### src/rtl/time_ctrl_if.sv
// time_ctrl_if -- bundle between the clock/calendar set controller and the
// downstream time counters.
//
//   btn_mode/btn_up/btn_down : debounced button levels, active-high
//   mode_24h                 : 1 = 24 h display format, 0 = 12 h
//   second..year             : current counter values fed back to the controller
//   en/inc/dec               : per-field strobes, bit 0 = second .. bit 5 = year
//   day_num                  : day maximum for the current month/year
//   hour_num                 : hour maximum for the current format
//   mode_sel                 : 0 = running, 1..6 = field being set
//
// master = controller side, slave = counters/buttons side.
interface time_ctrl_if;
  logic       btn_mode;
  logic       btn_up;
  logic       btn_down;
  logic       mode_24h;
  logic [5:0] second;
  logic [5:0] minute;
  logic [4:0] hour;
  logic [4:0] day;
  logic [3:0] month;
  logic [6:0] year;
  logic [5:0] en;
  logic [5:0] inc;
  logic [5:0] dec;
  logic [4:0] day_num;
  logic [4:0] hour_num;
  logic [2:0] mode_sel;

  modport master (
    input  btn_mode, btn_up, btn_down, mode_24h,
    input  second, minute, hour, day, month, year,
    output en, inc, dec, day_num, hour_num, mode_sel
  );

  modport slave (
    output btn_mode, btn_up, btn_down, mode_24h,
    output second, minute, hour, day, month, year,
    input  en, inc, dec, day_num, hour_num, mode_sel
  );
endinterface

### src/rtl/time_ctrl.sv
// time_ctrl -- controller for a seconds..year clock/calendar.
//
// In RUN it divides clk down to a 1 s tick and issues a rippled increment
// strobe set to the external counters. btn_mode walks through the six set
// states, where btn_up/btn_down step the selected field. After a month/year
// change (or leaving hour set with an out-of-range hour) a CLAMP state pulls
// the day (or hour) counter back into range.
//
// Ports:
//   clk      : system clock, rising edge
//   reset_n  : synchronous, active-low reset
//   bus      : time_ctrl_if.master (buttons, counter values in; strobes,
//              day_num, hour_num, mode_sel out)
module time_ctrl #(
  parameter int TICK_DIV = 50000000
) (
  input  logic        clk,
  input  logic        reset_n,
  time_ctrl_if.master bus
);

  localparam int             CW        = (TICK_DIV > 1) ? $clog2(TICK_DIV) : 1;
  localparam logic [CW-1:0]  TICK_LAST = CW'(TICK_DIV - 1);

  // Encoding chosen so a SET state's value equals its mode_sel code.
  typedef enum logic [2:0] {
    S_RUN   = 3'd0,
    S_SEC   = 3'd1,
    S_MIN   = 3'd2,
    S_HOUR  = 3'd3,
    S_DAY   = 3'd4,
    S_MON   = 3'd5,
    S_YEAR  = 3'd6,
    S_CLAMP = 3'd7
  } state_t;

  function automatic logic [4:0] days_in_month(input logic [3:0] m, input logic [6:0] y);
    logic [4:0] d;
    case (m)
      4'd1, 4'd3, 4'd5, 4'd7, 4'd8, 4'd10, 4'd12: d = 5'd31;
      4'd4, 4'd6, 4'd9, 4'd11:                    d = 5'd30;
      4'd2:                                       d = (y[1:0] == 2'b00) ? 5'd29 : 5'd28;
      default:                                    d = 5'd28;
    endcase
    return d;
  endfunction

  state_t        state_q, state_d;
  state_t        ret_q, ret_d;
  logic          clamp_hour_q, clamp_hour_d;
  logic          wait_q, wait_d;
  logic [CW-1:0] tick_cnt_q;
  logic [5:0]    en_q, en_d;
  logic [5:0]    inc_q, inc_d;
  logic [5:0]    dec_q, dec_d;
  logic [2:0]    btn_lvl_q;
  logic [2:0]    edge_q;

  logic          tick;
  logic          mode_e, up_e, dn_e;
  logic          up_ok, dn_ok;
  logic [4:0]    day_num;
  logic [4:0]    hour_num;
  logic          sec_max, min_max, hr_max, day_max, mon_max;
  logic          clamp_need;
  logic [5:0]    carry;
  logic [2:0]    fld;

  assign day_num  = days_in_month(bus.month, bus.year);
  assign hour_num = bus.mode_24h ? 5'd23 : 5'd11;

  assign mode_e = edge_q[2];
  assign up_e   = edge_q[1];
  assign dn_e   = edge_q[0];
  // Simultaneous up and down cancel each other.
  assign up_ok  = up_e & ~dn_e;
  assign dn_ok  = dn_e & ~up_e;

  assign tick = (state_q == S_RUN) && (tick_cnt_q == TICK_LAST);

  assign sec_max = (bus.second == 6'd59);
  assign min_max = (bus.minute == 6'd59);
  assign hr_max  = (bus.hour   == hour_num);
  assign day_max = (bus.day    == day_num);
  assign mon_max = (bus.month  == 4'd12);

  assign clamp_need = clamp_hour_q ? (bus.hour > hour_num) : (bus.day > day_num);

  always_comb begin
    state_d      = state_q;
    ret_d        = ret_q;
    clamp_hour_d = clamp_hour_q;
    wait_d       = wait_q;
    en_d         = '0;
    inc_d        = '0;
    dec_d        = '0;
    carry        = '0;
    fld          = 3'(state_q) - 3'd1;

    case (state_q)
      S_RUN: begin
        // Carries ripple from the pre-tick values so every field that rolls
        // over strobes in the same cycle.
        if (tick) begin
          carry[0] = 1'b1;
          carry[1] = sec_max;
          carry[2] = carry[1] & min_max;
          carry[3] = carry[2] & hr_max;
          carry[4] = carry[3] & day_max;
          carry[5] = carry[4] & mon_max;
          en_d     = carry;
          inc_d    = carry;
        end
        if (mode_e) begin
          state_d = S_SEC;
        end
      end

      S_SEC, S_MIN, S_HOUR, S_DAY, S_MON, S_YEAR: begin
        if (mode_e) begin
          if ((state_q == S_HOUR) && (bus.hour > hour_num)) begin
            // Format switched while setting: pull the hour down before
            // moving on to the day field.
            state_d      = S_CLAMP;
            ret_d        = S_DAY;
            clamp_hour_d = 1'b1;
            wait_d       = 1'b0;
          end else if (state_q == S_YEAR) begin
            state_d = S_RUN;
          end else begin
            state_d = state_t'(3'(state_q) + 3'd1);
          end
        end else if (up_ok || dn_ok) begin
          en_d[fld]  = 1'b1;
          inc_d[fld] = up_ok;
          dec_d[fld] = dn_ok;
          if ((state_q == S_MON) || (state_q == S_YEAR)) begin
            // The month/year strobe lands next cycle, so the day check has
            // to wait one cycle before it sees the new day_num.
            state_d      = S_CLAMP;
            ret_d        = state_q;
            clamp_hour_d = 1'b0;
            wait_d       = 1'b1;
          end
        end
      end

      S_CLAMP: begin
        // Alternate strobe / settle so each decision uses the updated value.
        if (wait_q) begin
          wait_d = 1'b0;
        end else if (clamp_need) begin
          if (clamp_hour_q) begin
            en_d[2]  = 1'b1;
            dec_d[2] = 1'b1;
          end else begin
            en_d[3]  = 1'b1;
            dec_d[3] = 1'b1;
          end
          wait_d = 1'b1;
        end else begin
          state_d = ret_q;
        end
      end

      default: begin
        state_d = S_RUN;
      end
    endcase
  end

  // Button level history follows the pins even in reset so a button held
  // through reset does not look like a fresh press afterwards.
  always_ff @(posedge clk) begin
    btn_lvl_q <= {bus.btn_mode, bus.btn_up, bus.btn_down};
  end

  always_ff @(posedge clk) begin
    if (!reset_n) begin
      state_q      <= S_RUN;
      ret_q        <= S_RUN;
      clamp_hour_q <= 1'b0;
      wait_q       <= 1'b0;
      tick_cnt_q   <= '0;
      en_q         <= '0;
      inc_q        <= '0;
      dec_q        <= '0;
      edge_q       <= '0;
    end else begin
      state_q      <= state_d;
      ret_q        <= ret_d;
      clamp_hour_q <= clamp_hour_d;
      wait_q       <= wait_d;
      en_q         <= en_d;
      inc_q        <= inc_d;
      dec_q        <= dec_d;
      edge_q       <= {bus.btn_mode, bus.btn_up, bus.btn_down} & ~btn_lvl_q;
      // Divider only runs while staying in RUN; any entry restarts it at 0.
      if ((state_q != S_RUN) || (state_d != S_RUN)) begin
        tick_cnt_q <= '0;
      end else if (tick) begin
        tick_cnt_q <= '0;
      end else begin
        tick_cnt_q <= tick_cnt_q + CW'(1);
      end
    end
  end

  assign bus.en       = en_q;
  assign bus.inc      = inc_q;
  assign bus.dec      = dec_q;
  assign bus.day_num  = day_num;
  assign bus.hour_num = hour_num;
  assign bus.mode_sel = (state_q == S_CLAMP) ? 3'd0 : 3'(state_q);

endmodule

### src/flat_wrapper.sv
// flat-port wrapper written by rule: the top's interface ports become plain ports
module time_ctrl_flat 
#(
  parameter int TICK_DIV = 50000000
)
  (clk, reset_n, bus_btn_mode, bus_btn_up, bus_btn_down, bus_mode_24h, bus_second, bus_minute, bus_hour, bus_day, bus_month, bus_year, bus_en, bus_inc, bus_dec, bus_day_num, bus_hour_num, bus_mode_sel);
  time_ctrl_if bus_i ();
  input  logic clk;
  input  logic reset_n;
  input wire logic [$bits(bus_i.btn_mode)-1:0] bus_btn_mode;
  input wire logic [$bits(bus_i.btn_up)-1:0] bus_btn_up;
  input wire logic [$bits(bus_i.btn_down)-1:0] bus_btn_down;
  input wire logic [$bits(bus_i.mode_24h)-1:0] bus_mode_24h;
  input wire logic [$bits(bus_i.second)-1:0] bus_second;
  input wire logic [$bits(bus_i.minute)-1:0] bus_minute;
  input wire logic [$bits(bus_i.hour)-1:0] bus_hour;
  input wire logic [$bits(bus_i.day)-1:0] bus_day;
  input wire logic [$bits(bus_i.month)-1:0] bus_month;
  input wire logic [$bits(bus_i.year)-1:0] bus_year;
  output wire logic [$bits(bus_i.en)-1:0] bus_en;
  output wire logic [$bits(bus_i.inc)-1:0] bus_inc;
  output wire logic [$bits(bus_i.dec)-1:0] bus_dec;
  output wire logic [$bits(bus_i.day_num)-1:0] bus_day_num;
  output wire logic [$bits(bus_i.hour_num)-1:0] bus_hour_num;
  output wire logic [$bits(bus_i.mode_sel)-1:0] bus_mode_sel;
  assign bus_i.btn_mode = bus_btn_mode;
  assign bus_i.btn_up = bus_btn_up;
  assign bus_i.btn_down = bus_btn_down;
  assign bus_i.mode_24h = bus_mode_24h;
  assign bus_i.second = bus_second;
  assign bus_i.minute = bus_minute;
  assign bus_i.hour = bus_hour;
  assign bus_i.day = bus_day;
  assign bus_i.month = bus_month;
  assign bus_i.year = bus_year;
  assign bus_en = bus_i.en;
  assign bus_inc = bus_i.inc;
  assign bus_dec = bus_i.dec;
  assign bus_day_num = bus_i.day_num;
  assign bus_hour_num = bus_i.hour_num;
  assign bus_mode_sel = bus_i.mode_sel;
  time_ctrl #(.TICK_DIV(TICK_DIV)) u_core (.clk(clk), .reset_n(reset_n), .bus(bus_i));
endmodule
### config.mk
export PLATFORM = asap7
export DESIGN_NAME = time_ctrl_flat
export DESIGN_NICKNAME = d
export VERILOG_FILES = /design/src/rtl/time_ctrl_if.sv /design/src/rtl/time_ctrl.sv /design/src/flat_wrapper.sv
export SDC_FILE = /design/constraint.sdc
export NUM_CORES = 1
export LEC_CHECK = 0
export CAP_MARGIN = 20
export CORE_MARGIN = 1.5
export CORE_UTILIZATION = 57
export CORNER = BC
export DETAILED_ROUTE_END_ITERATION = 8
export DONT_BUFFER_PORTS = 1
export PLACE_DENSITY_LB_ADDON = 0.25
export SYNTH_ARGS = -nofsm -noshare
export SYNTH_HDL_FRONTEND = slang
export SYNTH_SLANG_ARGS = --single-unit
### constraint.sdc
# times in ps, capacitances in fF
create_clock -name clk -period 230 [get_ports clk]
set_input_delay 69 -clock clk [delete_from_list [all_inputs] [get_ports clk]]
set_output_delay 69 -clock clk [all_outputs]
set_load 2 [all_outputs]
# Word-level counts from Yosys, hierarchy flattened
# Index checks and enable logic that the tools add are counted.
[totals]
reg_bits = 58
input_bits = 39
out_inout_bits = 31
elab_cells = 128
[op_classes]
addsub = 3
magnitude_cmp = 4
eq_ne = 28
muxes = 47
bitwise_logic = 15
reduce_logical = 20
[ops]
columns = ["operator", "count"]
rows = [
  ["$mux 3", 13],
  ["$mux 6", 5],
  ["$add 26x1->26 const B", 1],
  ["$eq 26x26->1 const B", 1],
  ["$eq 4x4->1 const B", 5],
  ["$eq 4x3->1 const B", 4],
  ["$mux 1", 15],
  ["$pmux 5 s3", 1],
  ["$and 6x6->6", 2],
  ["$eq 3x3->1 const B", 4],
  ["$eq 6x6->1 const B", 2],
  ["$pmux 2 s2", 3],
  ["$pmux 6 s2", 1],
  ["$eq 5x5->1", 2],
  ["$gt 5x5->1", 2],
  ["$pmux 3 s3", 1],
  ["$eq 4x2->1 const B", 2],
  ["$mux 4", 2],
  ["$reduce_and 4->1", 2],
  ["$reduce_or 4->1", 2],
  ["$reduce_or 7->1", 1],
  ["$and 1x1->1", 6],
  ["$eq 3x2->1 const B", 2],
  ["$ne 3x1->1 const B", 2],
  ["other kinds (24)", 36],
]

# Logic depth before layout (Yosys ltp)
# Gate-level depths: netlist of the first run.
[depth]
word_depth = 11
mapped_depth = 8
mapped_depth_nobuf = 6

# Worst setup path after synthesis of the first run
# Ideal clock, no wire load.
[synth_timing]
path_type = "register to register"
start = "register u_core.tick_cnt_q[0]"
end = "register u_core.tick_cnt_q[15]"
setup_time_ps = 15.0
t_arrival_ps = 232.3
required_time_ps = 215.0
slack_ps = -17.3
stages_incl_launch_ff = 9
n_path_buf = 2
period_less_slack_ps = 247.3
cell_sequence = "DFFHQNx1 -> OR5x1 -> BUFx3 -> OR4x1 -> BUFx6f -> OR3x4 -> OR2x2 -> XOR2x2 -> AND2x2"
[synth_between]
elab_chain_len = 3
word_cells_on_any_way = 4
cone_classes = "1 x add/sub; 1 x eq/ne; 2 x reduce/logical"
[synth_lines]
columns = ["element", "line_no", "text"]
rows = [
  ["from (decl)", "time_ctrl.sv:52", "logic [CW-1:0] tick_cnt_q;"],
  ["from (signal assigned)", "time_ctrl.sv:204", "tick_cnt_q <= tick_cnt_q + CW'(1);"],
  ["branches (longest 3 deep; another with $add 26x1->26)", "-", ""],
]
# Parallel ways; which one is timed is not known.
# A chain may end at the register's enable or synchronous reset.

# Final worst setup path of the first run
[layout_timing]
start = "register u_core.tick_cnt_q[4]"
end = "register u_core.en_q[5], in the netlist u_core.bus.en[5]"
[layout_between]
elab_chain_len = 4
[layout_lines]
columns = ["element", "line_no", "text"]
rows = [
  ["$eq 26x26->1", "time_ctrl.sv:79", "assign tick = (state_q == S_RUN) && (tick_cnt_q == TICK_LAST);"],
  ["$logic_and 1x1->1", "time_ctrl.sv:79", ""],
  ["$mux 6", "-", ""],
  ["$pmux 2 s2", "time_ctrl.sv:100", "case (state_q)"],
  ["to (signal assigned)", "time_ctrl.sv:194", "en_q <= en_d;"],
  ["to (decl)", "time_ctrl.sv:53", "logic [5:0] en_q, en_d;"],
]
# Every way passes these cells.

==> flow_summary.ini, run 1 <==
[grt]
busiest_layer = M2
grt-ovfl-total = 0
gr-usage-m2 = 0.157
grt_pass1_vias = 2708
track_usage = 0.0696
grt_use_m4 = 0.0294
grt_pass1_wl_mm = 1.22
grt_max_degree = 16
gr-usage-m3 = 0.122

[pwr]
internal-power_w = 0.000664
switching_share = 0.241
p_per_area_nw_per_um2 = 18400
clkPwrFrac = 0.446
seq_power_share = 0.447
p_switching_w = 0.000211
peakVddDrop_mv = 6.09
p_leak_nw = 32.7
pwr-share-comb = 0.107

[logic_synthesis]
synth_most_common_cell = DFFHQNx1
synth_top_area_frac = 0.409
synth_top_area_cell = DFFHQNx1
synthDistinctLibCells = 35
synth_flop_cell = DFFHQNx1
ys_top_cells_by_count = 58 x DFFHQNx1, 46 x AND3x1, 42 x INVx1
async_flop_share = 0
syn-cell-area_um2 = 41.4
yosysWarnings = 1
syn_area_per_cell_um2 = 0.127
syn_inst = 327
synth_area_leaders = DFFHQNx1 41%, AND3x1 9.7%, INVx1 4.4%
yosysSeqAreaShare = 0.409
yosys_register_bits = 58

[critical_path]
critical_path_buf_inv_count = 1
worstPathCellList = OR5x1 > BUFx3 > NOR3x1 > AND4x2 > AND4x1 > AND5x2 > AO22x1
cp.depth = 7
cpPeakStageDelay_ps = 41
cp_data_required_time_ps = 269
end_kind = flop
cp-start-kind = flop
r2r_cells = 7
crit_fanout = 6
arrival_ps = 266
critPathTopFamily = simple AND/OR/NAND/NOR gates
critical_path.slowest_cell = DFFHQNx1
crit_type = flop to flop

[timing]
skew_ps = 4.08
timing.final.crit_share = 0.985
hold_viol = 0
tightestPinTransition_ps = 48.3
min_period_ps = 227
maxSlewViolCount = 0
maxSlewHeadroom = 0.849
clock.fmax_ghz = 4.41
rsz0062_at_grt = yes
setup_viol = 0
worst_slack_ps = 3.48
setup-tns-final_ps = 0

[floorplanning]
die_area_um2 = 133
num_rows = 31
ios = 70
fp.dieW_um = 11.5
core-area_um2 = 71.0
die_h_um = 11.5
initial_core_util = 0.583

[finish]
n_fill_cell = 358
nNetsFinal = 398
syn_to_final_growth_pct = 15.1
stdcell_count = 426
drive_gt1_frac = 0.330
antennaDiodeCount = 0

[outcome]
status = complete, no violations

[placement]
dp_slack_ps = -5.18
dp.cells = 406
post-dp-hpwl_um = 583
routabilityCongestion = 0.550
port_buffers = 0

[clock_tree]
cts_made_buffers = 9
htree_num_levels = 3
clock_latency_ps = 46
clk_path_buf_depth = 2
hold_buffers = 0
root_buffer = BUFx2
tritoncts = built
cts.clk_slew.worst_paths_ps = 25
cts.sinks = 58

[routing]
drc = 0
routed_via_density = 6.84
drt_wl_total_um = 762
drt-pass1-iter-count = 2
route.antenna.remaining_nets = 0
vias = 2915
wire_per_inst_um = 1.79
drtIter0Drc = 81

[hold_path]
hold-path-cell-count = 0
min_path_type = input port to flop

[job]
maxCapViolCount = 0
-- layout make-up --
type,instances,area (µm²),share of cell area
clock buffer,13,2.00,0.0419
inverter,42,1.84,0.0386
clock inverter,3,0.248,0.00521
sequential,58,16.9,0.355
multi-input combinational,207,21.3,0.448
tie,5,0.219,0.00459
tap,62,1.81,0.0380
timing repair buffer,36,3.27,0.0686
-- registers in the layout (all words and copies together), names as in the netlist --
signal               flops
u_core.state_q           3
u_core.ret_q             3
u_core.wait_q            1
u_core.bus.dec           6
u_core.btn_lvl_q         3
u_core.clamp_hour_q      1
u_core.bus.en            6
u_core.bus.inc           6
u_core.tick_cnt_q       26
u_core.edge_q            3
-- worst register-to-register path, delay by kind of cell, from the launching register on --
kind            cells  stage delay, ps
simple gates        5             142
compound gates      1              18
flops               1              41
buf+inv             1              20
-- power groups by stage --
| stage | Clock (W) | Sequential [W] | Combinational (W) |
|---|---|---|---|
| 2_1_floorplan | 0 | 0.000407 | 0.0000777 |
| 3_3_place_gp | 0 | 0.000407 | 0.0000883 |
| 3_5_place_dp | 0 | 0.000407 | 0.0000886 |
| 4_1_cts | 0.000392 | 0.000391 | 0.0000927 |
| 5_1_grt | 0.000405 | 0.000391 | 0.0000980 |
| 6_report | 0.000391 | 0.000391 | 0.0000938 |
-- routing by layer --
metal,wire length [µm],part of all wire
M2,305,0.40
M3,329,0.43
M4,66,0.087
M5,60,0.079
M6,0,0
M7,0,0
-- through the flow --
| step | hold slack, ps | power, W | utilization | cell area, µm² |
|---|---|---|---|---|
| CTS | 8.51 | 0.000875 | 0.670 | 47.5 |
| floorplan | 31.9 | 0.000484 | - | 41.8 |
| detailed placement | 32.2 | 0.000496 | 0.633 | 44.9 |
| global route | 5.89 | 0.000894 | 0.671 | 47.6 |
| global placement | 32.3 | 0.000495 | 0.633 | 44.9 |
| finish | 8.09 | 0.000875 | 0.671 | 47.6 |
-- logic make-up (layout without fill, tap and decap cells) --
kind of cell | Yosys count | after routing | synth area share
AOI/OAI and AO/OA | 55 | 55 | 0.147
other | 1 | 5 | 0.00106
buffers and inverters | 61 | 94 | 0.0800
DFF | 58 | 58 | 0.409
and+or+nand+nor | 144 | 144 | 0.332
xor gates and xnor gates | 8 | 8 | 0.0314
-- timing repair --
action,CTS,global route
pin swaps,1,1
cloned,0,0
resized for setup,1,2
setup buffers,4,0
endpoints found under the setup margin,5,6
-- path summary, 6_finish.rpt --
path / to / start / slack, ps
min: u_core.btn_lvl_q[2] / bus_btn_mode / 8
max: u_core.bus.en[5] / u_core.tick_cnt_q[4] / 3
min reg2reg: u_core.edge_q[1] / u_core.btn_lvl_q[1] / 30
max reg2reg: u_core.bus.en[5] / u_core.tick_cnt_q[4] / 3
-- layout by cell type (no fill, tap or decap), types with 10 or more instances in the layout --
cell,n
OAI21x1,10
BUFx3,34
AND3x1,46
AND4x1,14
OA21x2,16
DFFHQNx1,58
AO21x1,12
AND2x2,17
NOR2x1,13
INVx1,42
NAND2x1,15
Power figures use the tool's default switching activity.
==> run 2, diff against run 1 <==
--- a/config.mk
+++ b/config.mk
@@ -5,6 +5,7 @@
 export SDC_FILE = /design/constraint.sdc
 export NUM_CORES = 1
 export LEC_CHECK = 0
+export ABC_AREA = 1
 export CAP_MARGIN = 20
 export CORE_MARGIN = 1.5
 export CORE_UTILIZATION = 57
==> run 2 against run 1 <==
Total power down 17%. Non-clock buffer count down 17. Worst setup slack better by 6.1 ps. Combinational power down 39%. Critical path depth down 3. Global-route usage down 0.26 points. Synthesized cell count up 19%. Die area up 8.1%. Final area up 5.2%. Register-to-register slack better by 7 ps. Critical path type is now flop to primary output.
==> flow_summary.ini, run 2 <==
[logic_synthesis]
synthAdderAreaFrac = 0
async_flop_share = 0
synthDistinctLibCells = 32
synth_area_leaders = DFFHQNx1 37%, NAND2x1 9.3%, AND3x1 8.2%
yosysWarnings = 1
synth_flop_cell = DFFHQNx1
yosysSeqAreaShare = 0.368
syn_area_per_cell_um2 = 0.118
synth_top_area_cell = DFFHQNx1
synthSimpleGateAreaFrac = 0.399
synth_top_area_frac = 0.368
synth_compound_area_frac = 0.129
synth_xor_area_frac = 0.00349
syn_inst = 389
syn-cell-area_um2 = 46.0
synth_most_common_cell = INVx1
synth_comb_area_leader = simple AND/OR/NAND/NOR gates
yosys_register_bits = 58
ys_top_cells_by_count = 71 x INVx1, 58 x DFFHQNx1, 49 x NAND2x1

[pwr]
pwr-share-comb = 0.079
p_leak_nw = 31.4
internal-power_w = 0.000529
peakVddDrop_mv = 4.67
seq_power_share = 0.535
p_per_area_nw_per_um2 = 14400
p_switching_w = 0.000194
switching_share = 0.268
clkPwrFrac = 0.386

[finish]
antennaDiodeCount = 0
nNetsFinal = 448
syn_to_final_growth_pct = 8.94
final_cell_mix = 71 x INVx1, 58 x DFFHQNx1, 49 x NAND2x1
final_common_cell = INVx1
n_fill_cell = 423
largest_reg_flops = 26
drive_gt1_frac = 0.217
design_area_um2 = 50.1
multi_input_area_um2 = 24.6
post-route-util = 0.647
top_register = u_core.tick_cnt_q
register_area_um2 = 16.9

[placement]
dp_slack_ps = 13.9
routabilityCongestion = 0.566
post-dp-hpwl_um = 634
port_buffers = 0
placed_area_um2 = 47.9

[grt]
gr-usage-m3 = 0.121
busiest_layer = M2
grt-ovfl-total = 0
track_usage = 0.0670
grt_max_degree = 14
grt_use_m4 = 0.0300
grt_pass1_vias = 2890
grt_pass1_wl_mm = 1.29
gr-usage-m2 = 0.151

[critical_path]
arrival_ps = 151
r2r_setup_slack_ps = 11
cp_data_required_time_ps = 161
cp-start-kind = flop
r2r_start = u_core.state_q[0]
crit_end = bus_mode_sel[1]
timing.rr.end = u_core.tick_cnt_q[22]
crit_type = flop to primary output
crit_fanout = 8
worstSetupStartpoint = u_core.state_q[0]
end_kind = primary output
r2r_cells = 8

[clock_tree]
hold_buffers = 0
clock_latency_ps = 46
cts_made_buffers = 9
root_buffer = BUFx2
tritoncts = built
cts.clk_slew.worst_paths_ps = 23
cts.sinks = 58
htree_num_levels = 3
clk_path_buf_depth = 2

[floorplanning]
die_h_um = 12.0
die_area_um2 = 144
fp.dieW_um = 12.0
initial_core_util = 0.594
core-area_um2 = 77.4
num_rows = 32
ios = 70

[timing]
whs_ps = 10.4
tightestPinTransition_ps = 67.7
min_period_ps = 220
timing.final.crit_share = 0.959
hold_viol = 0
rsz0062_at_grt = no
maxSlewViolCount = 0
setup-tns-final_ps = 0
clock.fmax_ghz = 4.54
worst_slack_ps = 9.54
setup_viol = 0
skew_ps = 4.16
maxSlewHeadroom = 0.789

[routing]
route.antenna.remaining_nets = 0
wire_per_inst_um = 1.62
drtIter0Drc = 51
drt_wl_total_um = 774
drt-pass1-iter-count = 3
routed_via_density = 6.17
drc = 0
vias = 2950

[outcome]
status = complete, no violations

[job]
maxCapViolCount = 0

[hold_path]
min_path_type = input port to flop
-- run 2: final cells by class --
class / count / area share
Multi-Input combinational cell: 244 / 0.491
Sequential cell: 58 / 0.338
Inverter: 72 / 0.0638
Tap cell: 64 / 0.0373
Timing Repair Buffer: 19 / 0.0355
Clock buffer: 11 / 0.0224
Clock inverter: 5 / 0.00844
Tie cell: 5 / 0.00437
-- run 2: critical path: stages, from the launching register on --
cell	delay [ps]
DFFHQNx1	45
BUFx6f	18
NOR2x2	12
AND2x4	18
NOR2x1	11
-- run 2: kinds of logic (layout without fill, tap and decap cells) --
kind of cell,count (synthesis),count (layout)
and+or+nand+nor,189,189
DFF,58,58
other,1,5
buffers and inverters,86,107
xor gates and xnor gates,1,1
AOI/OAI and AO/OA,54,54
-- run 2: how the worst min path moves through the flow --
| stage | start | slack, ps | endpoint | cells after the start |
|---|---|---|---|---|
| 2_1_floorplan | u_core.btn_lvl_q[1] | 32 | u_core.edge_q[1] | 1 |
| 3_3_place_gp | u_core.btn_lvl_q[2] | 32 | u_core.edge_q[2] | 1 |
| 3_5_place_dp | u_core.btn_lvl_q[2] | 32 | u_core.edge_q[2] | 1 |
| 4_1_cts | bus_btn_mode | 9 | u_core.btn_lvl_q[2] | 0 |
| 5_1_grt | bus_btn_mode | 7 | u_core.btn_lvl_q[2] | 0 |
| 6_report | bus_btn_up | 10 | u_core.btn_lvl_q[1] | 0 |
-- run 2: power by group through the flow --
stage	clock network, W	logic, W	registers [W]
floorplan	0	0.0000592	0.000401
global placement	0	0.0000552	0.000402
detailed placement	0	0.0000556	0.000402
CTS	0.000281	0.0000570	0.000387
global route	0.000292	0.0000601	0.000387
finish	0.000279	0.0000570	0.000387
-- run 2: what timing repair did --
item | CTS | global route
setup endpoints to repair | 2 | 2
gates resized for setup | 4 | 0
pin swaps | 0 | 0
setup buffers | 2 | 3
-- run 2: layer usage --
layer / up-vias / wire [µm]
M4: 34 / 90
M5: 0 / 30
M2: 1500 / 315
M1: 1268 / -
M7: - / 0
M3: 148 / 338
M6: 0 / 0
-- run 2: per-stage QoR --
step | cells | total power, W
final | 478 | 0.000722
after global routing | 478 | 0.000739
after CTS | 475 | 0.000724
after detailed placement | 457 | 0.000458
after global placement | 457 | 0.000457
after floorplan | 393 | 0.000460
==> run 3, diff against run 2 <==
--- a/config.mk
+++ b/config.mk
@@ -8,10 +8,11 @@
 export ABC_AREA = 1
 export CAP_MARGIN = 20
 export CORE_MARGIN = 1.5
-export CORE_UTILIZATION = 57
+export CORE_UTILIZATION = 59
 export CORNER = BC
 export DETAILED_ROUTE_END_ITERATION = 8
 export DONT_BUFFER_PORTS = 1
+export MAX_ROUTING_LAYER = M5
 export PLACE_DENSITY_LB_ADDON = 0.25
 export SYNTH_ARGS = -nofsm -noshare
 export SYNTH_HDL_FRONTEND = slang
==> constraint.sdc (replaced) <==
# times in ps, capacitances in fF
create_clock -name clk -period 274 [get_ports clk]
set_input_delay 82.2 -clock clk [delete_from_list [all_inputs] [get_ports clk]]
set_output_delay 82.2 -clock clk [all_outputs]
set_load 2 [all_outputs]
==> run 3 against run 2 <==
Non-clock buffer count down 17. Critical path type unchanged. Global-route usage increased by 2.0 points. Largest power group is now clock. Critical endpoint unchanged. Sequential cell count unchanged. Largest cell class unchanged. Final area decreased by 1.5%. Clock skew shrank 0.12 ps. Utilization grew 0.19 points. Clock-buffer cell count is 3 higher. Sequential share of layout area is 0.55 points higher. First-iteration DRC count decreased by 3.9%. Final cell count is 3.6% lower. Register-to-register slack better by 29 ps. Combinational power is 20% lower.
==> flow_summary.ini, run 3 (synthesized netlist as in run 2, its figures left out) <==
[outcome]
status = complete, no violations

[timing]
skew_ps = 4.04
setup-tns-final_ps = 0
hold_viol = 0
maxSlewHeadroom = 0.785
setup_viol = 0
tightestPinTransition_ps = 68.9
timing.final.crit_share = 0.962
rsz0062_at_grt = no
clock.fmax_ghz = 3.80
min_period_ps = 263
maxSlewViolCount = 0
whs_ps = 23.4

[grt]
grt_max_degree = 23
grt_pass1_wl_mm = 1.22
grt_pass1_vias = 2741
grt-ovfl-total = 0
track_usage = 0.0869

[routing]
drtIter0Drc = 49
drt-pass1-iter-count = 3
wire_per_inst_um = 1.59
routed_via_density = 6.23
drt_wl_total_um = 735
vias = 2871
drc = 0
route.antenna.remaining_nets = 0

[finish]
final_cell_mix = 71 x INVx1, 57 x DFFHQNx1, 49 x NAND2x1
largest_reg_flops = 26
design_area_um2 = 49.3
nNetsFinal = 431
antennaDiodeCount = 0
stdcell_count = 461
register_area_um2 = 16.9
n_fill_cell = 430
final_common_cell = INVx1
syn_to_final_growth_pct = 7.29
top_register = u_core.tick_cnt_q
multi_input_area_um2 = 24.5
drive_gt1_frac = 0.184

[placement]
port_buffers = 0
placed_area_um2 = 46.8
dp.cells = 445
post-dp-hpwl_um = 607
routabilityCongestion = 0.571

[floorplanning]
die_area_um2 = 140
ios = 70
die_h_um = 11.8
initial_core_util = 0.604
num_rows = 32
fp.dieW_um = 11.8
core-area_um2 = 76.0

[pwr]
finalPower_w = 0.000726
peakVddDrop_mv = 4.51
p_leak_nw = 29.9
p_per_area_nw_per_um2 = 14700

[critical_path]
cp_data_required_time_ps = 192
arrival_ps = 181
timing.rr.end = u_core.tick_cnt_q[25]
r2r_cells = 10
cp-start-kind = flop
r2r_start = u_core.tick_cnt_q[12]
crit_fanout = 9
r2r_setup_slack_ps = 40
end_kind = primary output
crit_type = flop to primary output

[clock_tree]
hold_buffers = 0
cts_made_buffers = 9
htree_num_levels = 3
tritoncts = built
cts.sinks = 58
cts.clk_slew.worst_paths_ps = 24
clock_latency_ps = 45
root_buffer = BUFx2
clk_path_buf_depth = 2

[job]
maxCapViolCount = 0

[hold_path]
whs_endpoint = u_core.btn_lvl_q[1]
hold-path-cell-count = 0
min_path_type = input port to flop
min_from = bus_btn_up
==> run 3: worst max-delay path, stage by stage (launching register included) <==
cell and delay [ps]:
DFFHQNx2 58, INVx1 26, AND2x2 33, NOR2x1 17
==> run 3: final cells by class <==
class	instances	share of cell area
clock buffers	14	0.0470
clock inverters	2	0.00355
inverters	72	0.0647
multi-input cells	244	0.496
flip-flops and latches	58	0.343
well taps	64	0.0378
tie cells	5	0.00443
repair buffers	2	0.00355
==> run 3: report_power, final <==
group / total, W / switching (W) / leakage, nW / internal [W]
registers: 0.000324 / 0.00000379 / 9.55 / 0.000321
logic: 0.0000456 / 0.0000288 / 18.1 / 0.0000167
clock network: 0.000356 / 0.000129 / 2.21 / 0.000226
total: 0.000726 / 0.000162 / 29.9 / 0.000564
==> run 3: what timing repair did <==
item | in CTS | in global routing
setup buffers | 0 | 0
gates resized for setup | 0 | 1
setup endpoints to repair | 0 | 2
==> run 3: routing by layer <==
layer  wire length, µm  global-route usage  up-vias
M1                   -                   -     1233
M6                   0                   -        0
M4                  58              0.0226       29
M3                 319               0.122      131
M2                 329               0.160     1478
M5                  28              0.0230        0
M7                   0                   -        -
==> run 3: how the worst max path moves through the flow <==
stage	from	to	slack, ps	cells past startpoint
6_report	u_core.state_q[2]	bus_mode_sel[1]	11	3
2_1_floorplan	bus_month[3]	bus_day_num[0]	50	5
3_5_place_dp	u_core.tick_cnt_q[12]	u_core.tick_cnt_q[25]	41	10
4_1_cts	u_core.state_q[2]	bus_mode_sel[1]	3	3
3_3_place_gp	u_core.tick_cnt_q[12]	u_core.tick_cnt_q[25]	43	10
5_1_grt	u_core.state_q[2]	bus_mode_sel[1]	2	3
==> run 3: stage by stage <==
stage          utilization  setup WS, ps
6_report             0.649          10.5
5_1_grt              0.649          2.04
4_1_cts              0.648          2.78
3_5_place_dp         0.616          40.6
3_3_place_gp         0.616          42.9
2_1_floorplan            -          49.8
